[config.mk]
export PLATFORM = ihp-sg13g2
export DESIGN_NAME = instr_sequencer
export DESIGN_NICKNAME = d
export VERILOG_FILES = /design/src/rtl/instr_sequencer.sv
export SDC_FILE = /design/constraint.sdc
export NUM_CORES = 1
export LEC_CHECK = 0
export BUFFER_PORTS_ARGS = -buffer_cell sg13g2_buf_1
export CORE_MARGIN = 20
export CORE_UTILIZATION = 40
export DETAILED_ROUTE_END_ITERATION = 8
export PLACE_DENSITY = 0.67
export SYNTH_ARGS = -nofsm -noshare
export SYNTH_HDL_FRONTEND = slang
export SYNTH_SLANG_ARGS = --single-unit
[constraint.sdc]
create_clock -name clk -period 1 [get_ports clk]
set_input_delay 0.05 -clock clk [delete_from_list [all_inputs] [get_ports clk]]
set_output_delay 0.05 -clock clk [all_outputs]
set_load 0.01 [all_outputs]
[src/rtl/instr_sequencer.sv]
// Instruction front end: buffers 10-bit words in a FIFO, fetches them into INSTR
// and steps the timestep T for the step-decoding controller.
module instr_sequencer #(
    parameter int DEPTH = 4,
    parameter int CNT_W = 8
) (
    input  logic             clk,
    input  logic             reset,
    input  logic             in_valid,
    input  logic [9:0]       in_instr,
    output logic             in_ready,
    input  logic             run,
    input  logic             IRin,
    input  logic             Clr,
    output logic [9:0]       INSTR,
    output logic [1:0]       T,
    output logic             busy,
    output logic             done,
    output logic [CNT_W-1:0] instr_count,
    output logic             seq_err
);

    localparam int PTR_W = $clog2(DEPTH);
    localparam int OCC_W = PTR_W + 1;
    localparam logic [OCC_W-1:0] FULL_OCC = OCC_W'(DEPTH);

    typedef enum logic {
        IDLE = 1'b0,
        EXEC = 1'b1
    } state_t;

    state_t           state;
    logic [9:0]       mem [DEPTH];
    logic [PTR_W-1:0] rd_ptr;
    logic [PTR_W-1:0] wr_ptr;
    logic [OCC_W-1:0] occ;
    logic             push;
    logic             pop;

    // Readiness looks only at registered occupancy, so a same-cycle fetch never frees a slot.
    assign in_ready = (occ < FULL_OCC);
    assign push     = in_valid && in_ready;
    assign pop      = run && (state == IDLE) && IRin && (occ != '0);

    always_ff @(posedge clk) begin
        if (push) begin
            mem[wr_ptr] <= in_instr;
        end
    end

    always_ff @(posedge clk) begin
        if (reset) begin
            rd_ptr      <= '0;
            wr_ptr      <= '0;
            occ         <= '0;
            state       <= IDLE;
            INSTR       <= '0;
            T           <= 2'd0;
            busy        <= 1'b0;
            done        <= 1'b0;
            instr_count <= '0;
            seq_err     <= 1'b0;
        end else begin
            if (push) begin
                wr_ptr <= wr_ptr + PTR_W'(1);
            end
            if (pop) begin
                rd_ptr <= rd_ptr + PTR_W'(1);
            end
            if (push && !pop) begin
                occ <= occ + OCC_W'(1);
            end else if (pop && !push) begin
                occ <= occ - OCC_W'(1);
            end

            done <= 1'b0;
            if (run) begin
                case (state)
                    IDLE: begin
                        if (pop) begin
                            INSTR <= mem[rd_ptr];
                            T     <= 2'd1;
                            busy  <= 1'b1;
                            state <= EXEC;
                        end
                    end
                    EXEC: begin
                        if (Clr) begin
                            T           <= 2'd0;
                            done        <= 1'b1;
                            instr_count <= instr_count + CNT_W'(1);
                            busy        <= 1'b0;
                            state       <= IDLE;
                        end else if (T != 2'd3) begin
                            T <= T + 2'd1;
                        end else begin
                            // Controller ran past the last timestep without ending the instruction.
                            seq_err <= 1'b1;
                            T       <= 2'd0;
                            busy    <= 1'b0;
                            state   <= IDLE;
                        end
                    end
                    default: begin
                        state <= IDLE;
                        T     <= 2'd0;
                        busy  <= 1'b0;
                    end
                endcase
            end
        end
    end

endmodule

# After elaboration in Yosys (flattened, before gate mapping)
# Memory sizes are Yosys's and may differ from the RTL's. A register that Yosys moved wholly into a read port is not among the register bits.
# Cells that the tools add are included.
# totals
register_bits	21
ramBits	40
input_bits	16
n_memories	1
# memory_table
name	depth	width	rd	rd_clocked_by_memory_dff	wr	line_no	source
mem	4	10	1	1	1	33	logic [9:0] mem [DEPTH];
# classes
n_addsub	6
n_lt_le_gt_ge	1
eq_ne	3
muxes	17
bitwise_logic	4
reduce_logical	16
# ops
op	count
$mux W1	9
$reduce_and A3 Y1	3
$add A8 B1 Y8 const B	1
$add A2 B1 Y2 const B	3
$logic_and A1 B1 Y1	6
$mux W2	3
$mux W3	2
$ne A2 B2 Y1 const B	2
$not A1 Y1	4
$pmux W1 S2	2
$pmux W2 S2	1
$reduce_and A4 Y1	1
$add A3 B1 Y3 const B	1
$lt A3 B3 Y1 const B	1
$ne A3 B3 Y1 const B	1
$reduce_bool A3 Y1	1
$reduce_or A3 Y1	1
$sub A3 B1 Y3 const B	1
$logic_not A1 Y1	2
$reduce_and A2 Y1	1
$reduce_bool A2 Y1	1

# Depth between registers and ports, before layout
# logic_depth
ltp_word	7
depth_mapped	7
depth_no_buf	4

# Worst setup path after synthesis
# Ideal clock, no wire load.
# synth_path
path_type	reg-to-reg
startpoint	reg occ[2]
endpoint	mem mem[0][0]
t_arrival_ns	0.824
slack_ns	0.055
stages_incl_launch_ff	6
n_path_buf	1
synth_period_minus_slack_ns	0.945
path_cell_list	dfrbpq_1 nor2b_2 nor2b_2 nor2b_2 buf_8 mux2_1
# synth_between
elab_chain_cells	4
# synth_rtl
element	line_no	source
start: declaration	36	logic [OCC_W-1:0] occ;
start signal: assignment	71	occ <= occ + OCC_W'(1);
start signal: assignment	73	occ <= occ - OCC_W'(1);
$lt A3 B3 Y1	41	assign in_ready = (occ < FULL_OCC);
$logic_and A1 B1 Y1	42	assign push = in_valid && in_ready;
$mux W1	46	if (push) begin
$mux W1 (implied by the code)	47	mem[wr_ptr] <= in_instr;
end: declaration	33	
# No other way between the ends.

# Worst setup path after layout
# layout_path
startpoint	reg occ[2]
endpoint	reg state
# layout_between
elab_chain_cells	4
# layout_rtl
element	line_no	source
$reduce_bool A3 Y1	43	assign pop = run && (state == IDLE) && IRin && (occ != '0);
$logic_and A1 B1 Y1	43	
$mux W1	80	if (pop) begin
$pmux W1 S2	78	case (state)
end signal: assignment	56	state <= IDLE;
end signal: assignment	84	state <= EXEC;
end signal: assignment	93	state <= IDLE;
end: declaration	32	state_t state;
# No other way between the ends.
# A chain may end at the register's enable or synchronous reset.

==> run_results.csv <==
group,metric,value,unit
power_and_ir_drop,p_int,6390,uW
route,ant_nets,0,
setup_path,crit_type,"reg2reg",
sta,drv_fanout,1,
sta,min_period_over_period,0.9538,
sta,fin_ws,0.04615,ns
flow_run,max_cap_violations,0,
power_and_ir_drop,p_comb_frac,0.108,
status,violations,"fanout limit",
sta,setup_violations,0,
power_and_ir_drop,power_switching_share,0.1644,
power_and_ir_drop,ir_worst_vdd,22.82,mV
setup_path,start_kind,"flop",
layout,layout.cells.non_filler,424,
placement,pre_cts_slack,0.01292,ns
grt,grtUsagemetal4,0,
sta,fin_skew,0.003306,ns
grt,gr-usage-all-layers,0.05279,
cts,path_clk_slew,0.03,ns
setup_path,end_kind,"flop",
layout,syn2layout_area_growth,29.59,%
setup_path,crit_required,1.20,ns
placement,placedCellCount,384,
synth,ys_types,27,
setup_path,arrival,1.15,ns
power_and_ir_drop,total_power,7647,uW
grt,grt_pass1_vias,2412,
die,num_tap_cells,0,
die,initial_core_util,0.4156,
layout,nets,433,
route,first_iter_violations,87,
die,pin_count,40,
power_and_ir_drop,power.density,1006,mW/mm^2
sta,fmax,1048,MHz
grt,grt_pass1_wl,15270,microns
power_and_ir_drop,pwr-share-seq,0.631,
sta,slew_headroom,0.9194,
cts,cts_sinks,71,
synth,ys_ff_latch,71,
route,wire_per_inst,22.96,microns
min_path,hold_class,"in2reg",
grt,gr-total-overflow,0,
route,routed_wl,9734,microns
grt,grt_util_metal2,0.1290,
synth,syn_area,0.005868,sq mm
sta,hold_violations,0,
grt,grt_antenna_before_repair,0,
placement,gp_congestion,0.4985,
layout,drive_above_1_share,0.1014,
sta,fin_crit,0.9538,ns
route,wl_metal4,59,microns
grt,grt.metal3_usage,0.08695,
route,via_per_inst,5.123,
synth,yosysSeqAreaShare,0.5928,
grt,grt_max_degree,17,
layout,antenna_cells,0,
setup_path,crit_start,"occ[2]",
setup_path,r2r_start,"occ[2]",
cts,cts_tree,"done",
die,rows,31,
setup_path,critPathMaxFanout,5,
route,metal2Wirelength,5296,microns
synth,yosysWarnings,1,
cts,clkLatencyLatePin,0.33,ns
placement,port-buffer-count,39,
sta,rsz0062_at_grt,"yes",
die,die_h,161.1,microns
power_and_ir_drop,p_leak,0.4549,uW
route,firstDrtPassIters,4,
status,status,"finished, violations left",
synth,syn_inst,254,
grt,grt_most_used_layer,"Metal2",
power_and_ir_drop,p_switching,1257,uW
route,route.vias.total,2172,
cts,root_buffer,"buf_4",
route,wl_metal3,4379,microns
placement,dp_hpwl,7367,microns
route,drcViolationCount,0,
power_and_ir_drop,clkPwrFrac,0.261,
die,coreArea,0.01412,sq mm
cts,cts_buffer_depth,2,
min_path,min_from,"Clr",
synth,syn_area_per_cell,23.10,sq um
sta,maxSlewViolCount,0,
cts,cts_buffers,17,
sta,worst_slew_pin_slew,0.2022,ns
die,die_width,161.1,microns
cts,htree_num_levels,4,
die,fp.dieArea,0.02596,sq mm
## per-layer routing
metal,up-vias,share of wire
Metal5,-,0
Metal4,0,0.0061
Metal3,10,0.45
Metal2,945,0.54
Metal1,1217,-
## state kept, by name, indices dropped and copies added (netlist names)
signal       cells
instr_count      8
seq_err          1
busy             1
mem             40
occ              3
done             1
T                2
rd_ptr           2
INSTR           10
wr_ptr           2
state            1
## cells by family (layout without fill, tap and decap cells)
| logic type | count (synthesis) | after routing | synth area share |
|---|---|---|---|
| simple gates | 71 | 71 | 0.1054 |
| mux | 50 | 50 | 0.1886 |
| xor+xnor | 14 | 14 | 0.03463 |
| buf+inv | 20 | 120 | 0.03556 |
| flops | 71 | 71 | 0.5928 |
| other cells | 1 | 71 | 0.001237 |
| compound gates | 27 | 27 | 0.04174 |
## Yosys cell counts, drive strengths merged
master   n  share of area
nand3    1         0.0015
nor3     8          0.014
mux2    40           0.12
nor2    19          0.024
nand4    4         0.0074
nand2b   2         0.0031
nand2   24          0.030
xnor2   10          0.025
buf     14          0.030
and3     3         0.0065
and2     3         0.0046
nand3b   2         0.0043
dfrbpq  71           0.59
or4      1         0.0025
nor2b    3         0.0065
a21oi   20          0.031
inv      6         0.0056
tiehi    1         0.0012
o21ai    7          0.011
or2      1         0.0015
xor2     4         0.0099
mux4    10          0.065
## repair_timing
action,CTS,global route
resized for setup,0,10
hold buffers,11,0
endpoints found under the hold margin,43,0
setup buffers,0,3
endpoints found under the setup margin,0,28
## stage by stage
step	util	hold WS [ns]	area, sq um	TNS [ns]
2_1_floorplan	-	0.1087	6376	0
3_3_place_gp	0.4888	0.2827	6900	0
3_5_place_dp	0.4888	0.2876	6900	0
4_1_cts	0.5327	0.01954	7521	0
5_1_grt	0.5386	0.04248	7604	-0.1107
6_report	0.5386	0.02887	7604	0
## worst max-delay path: stages (launching register included)
cell	delay (ns)
dfrbpq_1	0.19
buf_2	0.11
nor3_2	0.05
buf_2	0.08
nor2_2	0.12
buf_2	0.13
o21ai_1	0.07
a21oi_1	0.08
## final cells by class
cell class | count | area, sq um
timing repair buffer | 88 | 948.9
fill | 758 | 6514
multi-input combinational | 162 | 2188
clock inverter | 9 | 48.99
inverter | 6 | 32.66
tie | 71 | 515.3
clock buffer | 17 | 391.9
sequential | 71 | 3478
## power by group through the flow
stage | clock, uW | combinational (uW) | sequential (uW)
6_report | 2000 | 823 | 4830
5_1_grt | 2150 | 902 | 4880
3_3_place_gp | 0 | 754 | 4860
4_1_cts | 2040 | 809 | 4840
2_1_floorplan | 0 | 590 | 4800
3_5_place_dp | 0 | 774 | 4870
## placed cells by master (no fill, tap or decap), drive strengths merged, types with 2 or more instances in the layout
cell	Yosys	layout
nand3b	2	2
nor3	8	8
xnor2	10	10
and2	3	3
mux2	40	40
a21oi	20	20
nand2	24	24
nand4	4	4
dlygate4sd3	0	11
inv	6	15
nor2	19	19
buf	14	94
mux4	10	10
dfrbpq	71	71
nor2b	3	3
nand2b	2	2
tiehi	1	71
and3	3	3
xor2	4	4
o21ai	7	7
## worst paths after layout
check                                 to  slack (ns)  cells past startpoint
worst min-delay path                done        0.03                      4
worst max-delay path               state        0.05                      7
worst min register to register  INSTR[8]        0.30                      2
worst max register to register     state        0.05                      7
Power figures use the tool's default switching activity.
